`src/rtl/pulse_sound_channel.sv`:
```
// Single-voice pulse tone generator: 8-step waveform, width+1 high steps,
// amplitude volume << AMP_SHIFT, registered signed sample.
module pulse_sound_channel #(
  parameter int AMP_SHIFT = 16
) (
  input  logic        clk,
  input  logic        reset,
  input  logic [15:0] period,
  input  logic [4:0]  volume,
  input  logic [2:0]  width,
  output logic [23:0] sample
);

  logic [15:0] cnt_q,    cnt_d;
  logic [2:0]  step_q,   step_d;
  logic [23:0] sample_q, sample_d;
  logic [23:0] amp;
  logic        high;

  always_ff @(posedge clk) begin
    if (reset) begin
      cnt_q    <= '0;
      step_q   <= '0;
      sample_q <= '0;
    end else begin
      cnt_q    <= cnt_d;
      step_q   <= step_d;
      sample_q <= sample_d;
    end
  end

  // >= rather than == so lowering period below the running count wraps at once
  always_comb begin
    cnt_d  = cnt_q;
    step_d = step_q;
    if (period != 16'd0) begin
      if (cnt_q >= period - 16'd1) begin
        cnt_d  = '0;
        step_d = step_q + 3'd1;
      end else begin
        cnt_d  = cnt_q + 16'd1;
      end
    end
  end

  always_comb begin
    amp      = {19'd0, volume} << AMP_SHIFT;
    high     = (step_q <= width);
    sample_d = high ? amp : (24'd0 - amp);
  end

  assign sample = sample_q;

endmodule

```
`config.mk`:
```
export PLATFORM = asap7
export DESIGN_NAME = pulse_sound_channel
export DESIGN_NICKNAME = d
export VERILOG_FILES = /design/src/rtl/pulse_sound_channel.sv
export SDC_FILE = /design/constraint.sdc
export NUM_CORES = 1
export LEC_CHECK = 0
export ABC_AREA = 1
export ABC_CLOCK_PERIOD_IN_PS = 395
export BUFFER_PORTS_ARGS = -buffer_cell BUFx2_ASAP7_75t_R
export CORE_ASPECT_RATIO = 0.9
export CORE_MARGIN = 0.75
export CORE_UTILIZATION = 52
export CORNER = TC
export CTS_CLUSTER_DIAMETER = 15
export DETAILED_ROUTE_END_ITERATION = 8
export PLACE_DENSITY_LB_ADDON = 0.12
export SYNTH_ARGS = -nofsm -noshare
export SYNTH_HDL_FRONTEND = slang
export SYNTH_SLANG_ARGS = --single-unit
```
`constraint.sdc`:
```
# times in ps, capacitances in fF
create_clock -name clk -period 395 [get_ports clk]
set_input_delay 39.5 -clock clk [delete_from_list [all_inputs] [get_ports clk]]
set_output_delay 39.5 -clock clk [all_outputs]
set_load 2 [all_outputs]
```
# ---- After elaboration in Yosys (flattened, before gate mapping)
# Index checks and enable logic that the tools add are counted.
dict set report totals {
  reg_bits 41
  input_bits 26
  out_inout_bits 24
  wordCells 15
}
dict set report classes {
  add_sub_neg 4
  magnitude_cmp 2
  n_mux 2
  n_reduce_logical 3
}
# operator count
set op_table {}
lappend op_table {{$sub A1 B21 Y22 const A} 1}
lappend op_table {{$mux W21} 1}
lappend op_table {{$add A16 B1 Y16 const B} 1}
lappend op_table {{$ge A16 B16 Y1} 1}
lappend op_table {{$mux W16} 1}
lappend op_table {{$reduce_bool A16 Y1} 1}
lappend op_table {{$sub A16 B1 Y16 const B} 1}
lappend op_table {{$add A3 B1 Y3 const B} 1}
lappend op_table {{$le A3 B3 Y1} 1}
lappend op_table {{$reduce_and A2 Y1} 1}
lappend op_table {{$reduce_or A2 Y1} 1}

# ---- Depth between registers and ports, before layout
# Gate-level depths: netlist (run 1).
dict set report logic_depth {
  word_depth 3
  ltp_mapped 17
  depth_no_buf 15
}

# ---- Least setup slack after synthesis (run 1)
# Ideal clock, no wire load.
dict set report synth_timing {
  kind {input to register}
  startpoint {input period[0]}
  endpoint {register step_q[1]}
  t_arrival_ps 375.7
  required_time_ps 374.1
  slack_ps -1.7
  cell_stages 16
  path_buffers 2
  path_cell_list {NOR2x2 -> NAND2x2 -> NOR2x2 -> BUFx12f -> AOI21x1 -> NOR2x1 -> XOR2x2 -> NOR2x1 -> NAND2x1 -> NOR2x1 -> NAND2x2 -> INVx3 -> OAI21x1 -> NAND2x2 -> BUFx12f -> AOI21x1}
}
dict set report synth_via {
  elab_chain_cells 3
  word_cells_on_any_way 4
  cone_classes {1 x add/sub; 1 x order compare; 2 x reduce/logical}
}
# element line
set synth_lines {}
lappend synth_lines {{start, declared} 8} ;# input logic [15:0] period,
lappend synth_lines {{$sub A16 B1 Y16} 37} ;# if (cnt_q >= period - 16'd1) begin
lappend synth_lines {{$ge A16 B16 Y1} 37}
lappend synth_lines {{$reduce_and A2 Y1 (no source line) (*)} n/a}
lappend synth_lines {{end signal, assigned} 27} ;# step_q <= step_d;
lappend synth_lines {{end, declared} 15} ;# logic [2:0] step_q, step_d;
# Mark *: on every way between the ends. The rest lies on a longest branch, timed or not.
# A chain may end at the register's enable or synchronous reset.

# ---- Worst setup path in the final report (run 1)
# Ends and elaborated chain as after synthesis.

==> results.sh, run 1 <==
export IMPL_synth_largest_area_cell="DFFHQNx1"
export IMPL_dp_cells=413
export IMPL_synth_distinct_cells=34
export IMPL_place_area_um2=40.6
export IMPL_r2r_end="cnt_q[14]$_SDFFE_PP0P_"
export IMPL_cts_max_level=1
export IMPL_grt_ovfl_total=0
export IMPL_multiInputGateArea_um2=24.6
export IMPL_clkTransAtPathRegs_ps=48
export IMPL_rsz0062_at_grt="false"
export IMPL_p_sw_frac=0.286
export IMPL_fin_crit_ps=337
export IMPL_cts_setup_buffers=0
export IMPL_drive_gt1_frac=0.314
export IMPL_crit_slowest_cell="XOR2x2"
export IMPL_async_flop_share=0
export IMPL_synthTopCellsByArea="DFFHQNx1 (20%), NOR2x1 (10%), OAI21x1 (8.7%)"
export IMPL_leakage_nw=35.2
export IMPL_antenna_cells=0
export IMPL_grt_max_degree=16
export IMPL_endpoint="step_q[1]$_SDFFE_PP0P_"
export IMPL_fin_nets=387
export IMPL_design_area_um2=41.4
export IMPL_die_x_um=10.3
export IMPL_slew_viol_final=0
export IMPL_worst_r2r_setup_slack_ps=66
export IMPL_path_cells="BUFx2 -> NOR2x2 -> NAND2x2 -> BUFx6f -> NOR3x2 -> BUFx3 -> NOR2x1 -> XOR2x2 -> NOR2x1 -> NAND2x1 -> NOR2x1 -> NAND2x2 -> INVx3 -> OAI21x1 -> NAND2x2 -> BUFx6f -> AOI21x1"
export IMPL_cts_tree="built"
export IMPL_slowest_delay_ps=35
export IMPL_total_power_mw=0.175
export IMPL_r2r_start="cnt_q[0]$_SDFFE_PP0P_"
export IMPL_area_delta_synth_final_pct=14.6
export IMPL_cts_buffers=3
export IMPL_vias=2402
export IMPL_drc=0
export IMPL_rr_worst_depth=9
export IMPL_fillers=414
export IMPL_syn_avg_cell_area_um2=0.116
export IMPL_path_max_fanout=6
export IMPL_finalSetupViolations=0
export IMPL_fp_dieH_um=9.40
export IMPL_max_cap_violations=0
export IMPL_via_per_inst=5.75
export IMPL_dpl_hpwl_um=486
export IMPL_route_m4_wl_um=32
export IMPL_grt_pass1_wl_um=952
export IMPL_cts_sinks=25
export IMPL_hold_ws_ps=2.68
export IMPL_cp_startpoint="period[0]"
export IMPL_ys_ff_latch=25
export IMPL_switchingPower_mw=0.0501
export IMPL_critPathCaptureType="flip-flop"
export IMPL_crit_type="in2reg"
export IMPL_worst_slew_margin_rel=0.766
export IMPL_ant_nets=0
export IMPL_skew_ps=6.16
export IMPL_yosysMostFrequentCell="INVx1"
export IMPL_clk_path_buf_depth=2
export IMPL_die_area_um2=96.7
export IMPL_p_comb_frac=0.234
export IMPL_seq_area_frac_synth=0.202
export IMPL_netlist_instances=312
export IMPL_vdd_ir_drop_max_mv=1.75
export IMPL_start_util=0.527
export IMPL_core_area_um2=68.5
export IMPL_p_int_mw=0.125
export IMPL_fin_cells=418
export IMPL_avgRoutedWirePerCell_um=1.31
export IMPL_power_frac_clock=0.329
export IMPL_seq_area_um2=7.29
export IMPL_fmax_mhz=2970
export IMPL_yosysTopAreaCellShare=0.202
export IMPL_drt_initial_drc_count=22
export IMPL_routed_wl_um=546
export IMPL_final_hold_violation_count=0
export IMPL_hp_class="in2reg"
export IMPL_syn_cell_area_um2=36.1
export IMPL_m3_length_um=261
export IMPL_firstDrtPassIters=2
export IMPL_synth_common_cells="INVx1 (48), NOR2x1 (43), OAI21x1 (27), DFFHQNx1 (25), AOI21x1 (24)"
export IMPL_io_pins=50
export IMPL_tightestPinTransition_ps=74.8
export IMPL_rows=29
export IMPL_clk_latency_ps=52
export IMPL_ys_dominant_reg_cell="DFFHQNx1"
export IMPL_cts_root_buffer="BUFx2"
export IMPL_port_buffers=33
export IMPL_critPathLaunchType="input port"
export IMPL_status="finished, final reports clean"
export IMPL_grt_pass1_vias=2352
export IMPL_power_share_sequential=0.437
export IMPL_critPathArrivalTime_ps=376
export IMPL_required_ps=435
export IMPL_synth_warnings=1
export IMPL_period_share=0.853
export IMPL_routabilityCongestion=0.557
export IMPL_powerDensity_nw_per_um2=4230
export IMPL_drt_m2_wl_um=234
export IMPL_grtUsageTotal=0.0724
## state kept, by name (all words and copies together), names as in the netlist
signal / flops
sample: 6
step_q: 3
cnt_q: 16
## layout make-up
class,instances,area share
Clock buffer,4,0.0159
Inverter,51,0.0553
Multi-Input combinational cell,214,0.594
Sequential cell,25,0.176
Tap cell,58,0.0409
Tie cell,16,0.0169
Timing Repair Buffer,50,0.101
## power groups by stage
stage               clock network (mW)  registers, mW  logic (mW)
floorplan                            0         0.0797      0.0323
global placement                     0         0.0798      0.0407
detailed placement                   0         0.0799      0.0409
CTS                             0.0580         0.0764      0.0412
global route                    0.0600         0.0765      0.0434
finish                          0.0575         0.0765      0.0410
## routing by layer
metal  vias to the layer above  share of wire  global-route usage
M1                        1042              -                   -
M2                        1246           0.43               0.167
M3                          85           0.48               0.149
M4                          29          0.059              0.0172
M5                           0          0.031              0.0155
M6                           0              0                   0
M7                           -              0                   0
## layout by cell type, fill, tap and decap left out, drive strengths merged, types with 5 or more instances in the layout
cell,n
INV,51
DFFHQN,25
AND3,9
AO21,10
OR3,7
AND2,10
OAI21,27
NAND2,29
XOR2,16
NAND3,6
XNOR2,5
NOR3,6
AOI21,24
BUF,54
TIELO,16
NOR2,56
## worst min-delay path by stage
stage / from / endpoint / slack (ps) / cells after the start
after floorplan: reset / sample[16]$_SDFF_PP0_ / 37 / 1
after global placement: reset / sample[16]$_SDFF_PP0_ / 59 / 2
after detailed placement: reset / sample[16]$_SDFF_PP0_ / 60 / 2
after CTS: volume[0] / sample[16]$_SDFF_PP0_ / 2 / 3
after global routing: volume[0] / sample[16]$_SDFF_PP0_ / 2 / 3
final: volume[0] / sample[16]$_SDFF_PP0_ / 3 / 3
## worst max-delay path, delay by kind of cell
| family | cells | cell delay [ps] |
|---|---|---|
| AO/OA/AOI/OAI | 2 | 33 |
| buffers and inverters | 5 | 110 |
| XOR/XNOR | 1 | 35 |
| AND/OR/NAND/NOR | 9 | 154 |
## through the flow
step	setup slack, ps	util	TNS [ps]
5_1_grt	42.9	0.604	0
3_3_place_gp	1.83	0.593	0
4_1_cts	56.6	0.604	0
6_report	58.2	0.604	0
2_1_floorplan	2.53	-	0
3_5_place_dp	-3.09	0.593	-11.2
## logic make-up (layout without fill, tap and decap cells)
family	count (synthesis)	count (layout)	synth area share
buffers and inverters	72	105	0.116
XOR/XNOR	21	21	0.0941
flip-flops	25	25	0.202
other	1	16	0.00121
AO/OA/AOI/OAI	67	67	0.212
adder cells (fa/ha/maj)	1	1	0.00363
AND/OR/NAND/NOR	125	125	0.371
## what timing repair did
| action | in CTS | in global routing |
|---|---|---|
| setup endpoints to repair | 0 | 0 |
| gates resized for setup | 0 | 0 |
| endpoints found under the hold margin | 1 | 0 |
| hold buffers | 1 | 0 |
No activity file was read; power rests on OpenSTA's default activity.
==> run 2: changes to the inputs <==
--- a/config.mk
+++ b/config.mk
@@ -6,14 +6,15 @@
 export NUM_CORES = 1
 export LEC_CHECK = 0
 export ABC_AREA = 1
-export ABC_CLOCK_PERIOD_IN_PS = 395
+export ABC_CLOCK_PERIOD_IN_PS = 350
 export BUFFER_PORTS_ARGS = -buffer_cell BUFx2_ASAP7_75t_R
 export CORE_ASPECT_RATIO = 0.9
 export CORE_MARGIN = 0.75
-export CORE_UTILIZATION = 52
+export CORE_UTILIZATION = 57
 export CORNER = TC
 export CTS_CLUSTER_DIAMETER = 15
 export DETAILED_ROUTE_END_ITERATION = 8
+export HOLD_SLACK_MARGIN = 5.0
 export PLACE_DENSITY_LB_ADDON = 0.12
 export SYNTH_ARGS = -nofsm -noshare
 export SYNTH_HDL_FRONTEND = slang
==> constraint.sdc (replaced) <==
# times in ps, capacitances in fF
create_clock -name clk -period 350 [get_ports clk]
set_input_delay 35 -clock clk [delete_from_list [all_inputs] [get_ports clk]]
set_output_delay 35 -clock clk [all_outputs]
set_load 2 [all_outputs]
==> run 2 against run 1 <==
  * Global-route usage rose by 1.0 points
  * First-iteration DRC count fell by 9.1%
  * Clock-buffer cell count did not move
  * Final cell count rose by 3.6%
  * Sequential share of layout area fell by 0.44 points
  * Routed wire length rose by 3.3%
  * Critical path depth fell by 1
  * Sequential cell count did not move
  * Via count rose by 3.6%
==> results.sh, run 2 (synthesis results as in run 1) <==
export IMPL_status="finished, final reports clean"
export IMPL_largest_register="cnt_q"
export IMPL_holdPathStages=2
export IMPL_fp_dieH_um=9.05
export IMPL_firstDrtPassIters=2
export IMPL_routed_wl_um=564
export IMPL_drt_initial_drc_count=20
export IMPL_routabilityCongestion=0.544
export IMPL_die_area_um2=89.5
export IMPL_drive_gt1_frac=0.348
export IMPL_r2r_end="cnt_q[14]$_SDFFE_PP0P_"
export IMPL_grt_pass1_wl_um=972
export IMPL_leakage_nw=37.0
export IMPL_start_util=0.592
export IMPL_grt_pass1_vias=2401
export IMPL_skew_ps=6.33
export IMPL_fin_crit_ps=327
export IMPL_slew_viol_final=0
export IMPL_period_share=0.936
export IMPL_via_per_inst=5.75
export IMPL_grt_max_degree=15
export IMPL_total_power_mw=0.184
export IMPL_worst_r2r_setup_slack_ps=32
export IMPL_rows=27
export IMPL_fmax_mhz=3050
export IMPL_max_cap_violations=0
export IMPL_clkTransAtPathRegs_ps=44
export IMPL_path_max_fanout=10
export IMPL_io_pins=50
export IMPL_r2r_start="cnt_q[0]$_SDFFE_PP0P_"
export IMPL_worst_slew_margin_rel=0.759
export IMPL_layout_commonest_cell="INVx1"
export IMPL_clk_path_buf_depth=2
export IMPL_dpl_hpwl_um=494
export IMPL_core_area_um2=61.0
export IMPL_layout_common_cells="INVx1 (48), NOR2x1 (43), BUFx2 (39), BUFx3 (32), OAI21x1 (27)"
export IMPL_required_ps=391
export IMPL_cts_buffers=3
export IMPL_min_to="sample[21]$_SDFF_PP0_"
export IMPL_powerDensity_nw_per_um2=4330
export IMPL_ant_nets=0
export IMPL_cts_resized_gates=0
export IMPL_port_buffers=33
export IMPL_area_delta_synth_final_pct=17.5
export IMPL_fin_tns_setup_ps=0
export IMPL_drc=0
export IMPL_min_from="volume[4]"
export IMPL_vdd_ir_drop_max_mv=1.78
export IMPL_cts_sinks=25
export IMPL_grtUsageTotal=0.0827
export IMPL_cts_tree="built"
export IMPL_finalSetupViolations=0
export IMPL_critPathCaptureType="flip-flop"
export IMPL_rsz0062_at_grt="false"
export IMPL_tightestPinTransition_ps=77.1
export IMPL_clk_latency_ps=53
export IMPL_crit_type="in2reg"
export IMPL_final_hold_violation_count=0
export IMPL_die_x_um=9.89
export IMPL_largest_register_ffs=16
export IMPL_vias=2489
export IMPL_hp_class="in2reg"
export IMPL_hold_ws_ps=11.8
export IMPL_fin_nets=406
export IMPL_fillers=358
export IMPL_cts_max_level=1
export IMPL_grt_ovfl_total=0
export IMPL_critPathArrivalTime_ps=368
export IMPL_critPathLaunchType="input port"
export IMPL_avgRoutedWirePerCell_um=1.30
export IMPL_rr_worst_depth=9
export IMPL_cts_root_buffer="BUFx2"
export IMPL_antenna_cells=0
## run 2: cell count changes in the layout (fill, tap and decap cells not counted), sizes merged
cell	change
BUF	+19
## run 2: worst max-delay path, stage by stage
cell and delay [ps]:
BUFx2 18, NOR2x2 17, NAND2x2 29, NOR2x2 24
NAND2x1 22, NOR2x1 21, XOR2x2 40, NOR2x1 12
OAI21x1 18, NOR2x1 18, NAND2x2 19, INVx3 9
OAI21x1 19, NAND2x2 14, BUFx6f 30, NOR2x1 14
## run 2: final cells by class
class / instances / area [um^2] / area share
multi-input combinational: 214 / 24.6 / 0.579
inverter: 51 / 2.29 / 0.0540
tap: 54 / 1.57 / 0.0371
tie: 16 / 0.700 / 0.0165
sequential: 25 / 7.29 / 0.172
timing repair buffer: 69 / 5.57 / 0.131
clock buffer: 4 / 0.423 / 0.00997
## run 2: metal layers
| metal | share of wire | up-vias | GRT usage | routed length [um] |
|---|---|---|---|---|
| M1 | - | 1079 | - | - |
| M2 | 0.41 | 1279 | 0.198 | 234 |
| M3 | 0.46 | 100 | 0.161 | 261 |
| M4 | 0.078 | 31 | 0.0235 | 44 |
| M5 | 0.041 | 0 | 0.0183 | 23 |
| M6 | 0 | 0 | 0 | 0 |
| M7 | 0 | - | 0 | 0 |
## run 2: how the worst max path moves through the flow
stage               startpoint                      to  slack (ps)  depth (start not counted)
finish               period[0]   cnt_q[2]$_SDFFE_PP0P_          23                         16
global placement     period[0]   cnt_q[1]$_SDFFE_PP0P_         -33                         16
detailed placement   period[0]   cnt_q[2]$_SDFFE_PP0P_         -37                         16
CTS                  period[0]  cnt_q[13]$_SDFFE_PP0P_          24                         16
global route         period[0]   cnt_q[1]$_SDFFE_PP0P_           7                         16
floorplan            period[0]  step_q[1]$_SDFFE_PP0P_         -33                         15
## run 2: what timing repair did
item                      CTS  global route
hold buffers                3             0
hold endpoints to repair    1             0
setup buffers               0             0
## run 2: where the power goes
part / switching, mW / internal (mW)
sequential: 0.00101 / 0.0851
combinational: 0.0284 / 0.0201
clock: 0.0280 / 0.0209
total: 0.0574 / 0.126
## run 2: stage by stage
step | area [um^2] | util | setup slack [ps] | std cells
after floorplan | 36.8 | - | -33.1 | 327
after global placement | 41.8 | 0.685 | -33.1 | 426
after detailed placement | 41.8 | 0.685 | -36.8 | 426
after CTS | 42.4 | 0.695 | 24.0 | 433
after global routing | 42.4 | 0.695 | 7.27 | 433
final | 42.4 | 0.695 | 22.5 | 433
==> run 3: changes to the inputs <==
--- a/config.mk
+++ b/config.mk
@@ -15,6 +15,7 @@
 export CTS_CLUSTER_DIAMETER = 15
 export DETAILED_ROUTE_END_ITERATION = 8
 export HOLD_SLACK_MARGIN = 5.0
+export MAX_ROUTING_LAYER = M5
 export PLACE_DENSITY_LB_ADDON = 0.12
 export SYNTH_ARGS = -nofsm -noshare
 export SYNTH_HDL_FRONTEND = slang
==> run 3 against run 2 <==
  * Sequential power barely moved
  * First-iteration DRC count did not move
  * Combinational power is essentially flat
  * Largest cell class unchanged
  * Total power shrank 0.40%
==> results.sh, run 3 (synthesis results as in run 1) <==
export IMPL_dp_cells=426
export IMPL_m4_usage=0.0230
export IMPL_grtUsagem2=0.198
export IMPL_final_hold_violation_count=0
export IMPL_grtUsageTotal=0.105
export IMPL_routed_wl_um=559
export IMPL_critPathLaunchType="input port"
export IMPL_path_max_fanout=10
export IMPL_hold_ws_ps=12.6
export IMPL_critPathArrivalTime_ps=369
export IMPL_fin_cells=433
export IMPL_max_cap_violations=0
export IMPL_drc=0
export IMPL_fin_tns_setup_ps=0
export IMPL_worst_slew_margin_rel=0.768
export IMPL_switchingPower_mw=0.0567
export IMPL_p_comb_frac=0.265
export IMPL_crit_type="in2reg"
export IMPL_drt_m2_wl_um=240
export IMPL_fp_dieH_um=9.05
export IMPL_largest_register_ffs=16
export IMPL_die_x_um=9.89
export IMPL_setup_ws_ps=20.5
export IMPL_cts_buffers=3
export IMPL_critPathCaptureType="flip-flop"
export IMPL_grt_pass1_vias=2345
export IMPL_dpl_hpwl_um=494
export IMPL_route_m4_wl_um=41
export IMPL_p_int_mw=0.126
export IMPL_grt_ovfl_total=0
export IMPL_power_share_sequential=0.471
export IMPL_clk_path_buf_depth=2
export IMPL_cts_sinks=25
export IMPL_grt_max_degree=15
export IMPL_period_share=0.942
export IMPL_fin_crit_ps=330
export IMPL_m3_length_um=246
export IMPL_rows=27
export IMPL_io_pins=50
export IMPL_firstDrtPassIters=2
export IMPL_power_frac_clock=0.264
export IMPL_clkTransAtPathRegs_ps=44
export IMPL_hp_class="in2reg"
export IMPL_leakage_nw=37.0
export IMPL_layout_common_cells="INVx1 (48), NOR2x1 (43), BUFx2 (39), BUFx3 (32), OAI21x1 (27)"
export IMPL_powerDensity_nw_per_um2=4310
export IMPL_use_m3=0.153
export IMPL_area_delta_synth_final_pct=17.5
export IMPL_fin_nets=406
export IMPL_drt_initial_drc_count=20
export IMPL_tightestPinTransition_ps=74.3
export IMPL_cts_root_buffer="BUFx2"
export IMPL_via_per_inst=5.72
export IMPL_p_sw_frac=0.310
export IMPL_largest_register="cnt_q"
export IMPL_routabilityCongestion=0.609
export IMPL_vdd_ir_drop_max_mv=1.82
export IMPL_skew_ps=5.77
export IMPL_rsz0062_at_grt="false"
export IMPL_cts_max_level=1
export IMPL_avgRoutedWirePerCell_um=1.29
export IMPL_vias=2475
export IMPL_cts_resized_gates=0
export IMPL_core_area_um2=61.0
export IMPL_status="finished, final reports clean"
export IMPL_busiest_layer="M2"
export IMPL_finalSetupViolations=0
export IMPL_port_buffers=33
export IMPL_required_ps=390
export IMPL_antenna_cells=0
export IMPL_die_area_um2=89.5
export IMPL_slew_viol_final=0
export IMPL_clk_latency_ps=52
export IMPL_total_power_mw=0.183
export IMPL_fmax_mhz=3030
export IMPL_start_util=0.592
export IMPL_grt_pass1_wl_um=957
export IMPL_ant_nets=0
export IMPL_drive_gt1_frac=0.348
export IMPL_layout_commonest_cell="INVx1"
export IMPL_dp_slack_ps=-37.2
export IMPL_cts_tree="built"
export IMPL_worst_r2r_setup_slack_ps=32
==> run 3: final timing paths <==
check,to,from,depth (start not counted)
max reg2reg,cnt_q[14]$_SDFFE_PP0P_,cnt_q[0]$_SDFFE_PP0P_,9
min reg2reg,step_q[2]$_SDFFE_PP0P_,step_q[2]$_SDFFE_PP0P_,2
min,sample[21]$_SDFF_PP0_,volume[4],2
max,cnt_q[1]$_SDFFE_PP0P_,period[0],16
==> run 3: layer usage <==
metal,part of all wire,vias to the layer above
M1,-,1078
M2,0.43,1262
M3,0.44,96
M4,0.073,39
M5,0.054,0
M6,0,0
M7,0,-
==> run 3: cell type report <==
cell class	count	area [um^2]
Multi-Input combinational cell	214	24.6
Fill cell	376	18.6
Sequential cell	25	7.29
Timing Repair Buffer	69	5.57
Inverter	51	2.29
Tap cell	54	1.57
Tie cell	16	0.700
Clock buffer	4	0.423
==> run 3: power by group through the flow <==
stage                     Sequential [mW]  Combinational, mW  Clock [mW]
after floorplan                    0.0899             0.0364           0
after global placement             0.0901             0.0476           0
after detailed placement           0.0901             0.0480           0
after CTS                          0.0862             0.0487      0.0490
after global routing               0.0864             0.0511      0.0520
final                              0.0862             0.0485      0.0482
==> run 3: per-stage QoR <==
| step | cell area [um^2] | util |
|---|---|---|
| after floorplan | 36.8 | - |
| after global placement | 41.8 | 0.685 |
| after detailed placement | 41.8 | 0.685 |
| after CTS | 42.4 | 0.695 |
| after global routing | 42.4 | 0.695 |
| final | 42.4 | 0.695 |
==> run 3: worst max-delay path, cell delays in order <==
cell and delay (ps):
BUFx2 18, NOR2x2 17, NAND2x2 29, NOR2x2 25, NAND2x1 22, NOR2x1 21, XOR2x2 40, NOR2x1 13
OAI21x1 18, NOR2x1 18, NAND2x2 19, INVx3 9, OAI21x1 20, NAND2x2 15, BUFx6f 30, NOR2x1 13
==> run 3: repair_timing <==
action                    CTS  global route
hold buffers                3             0
hold endpoints to repair    1             0
setup buffers               0             0
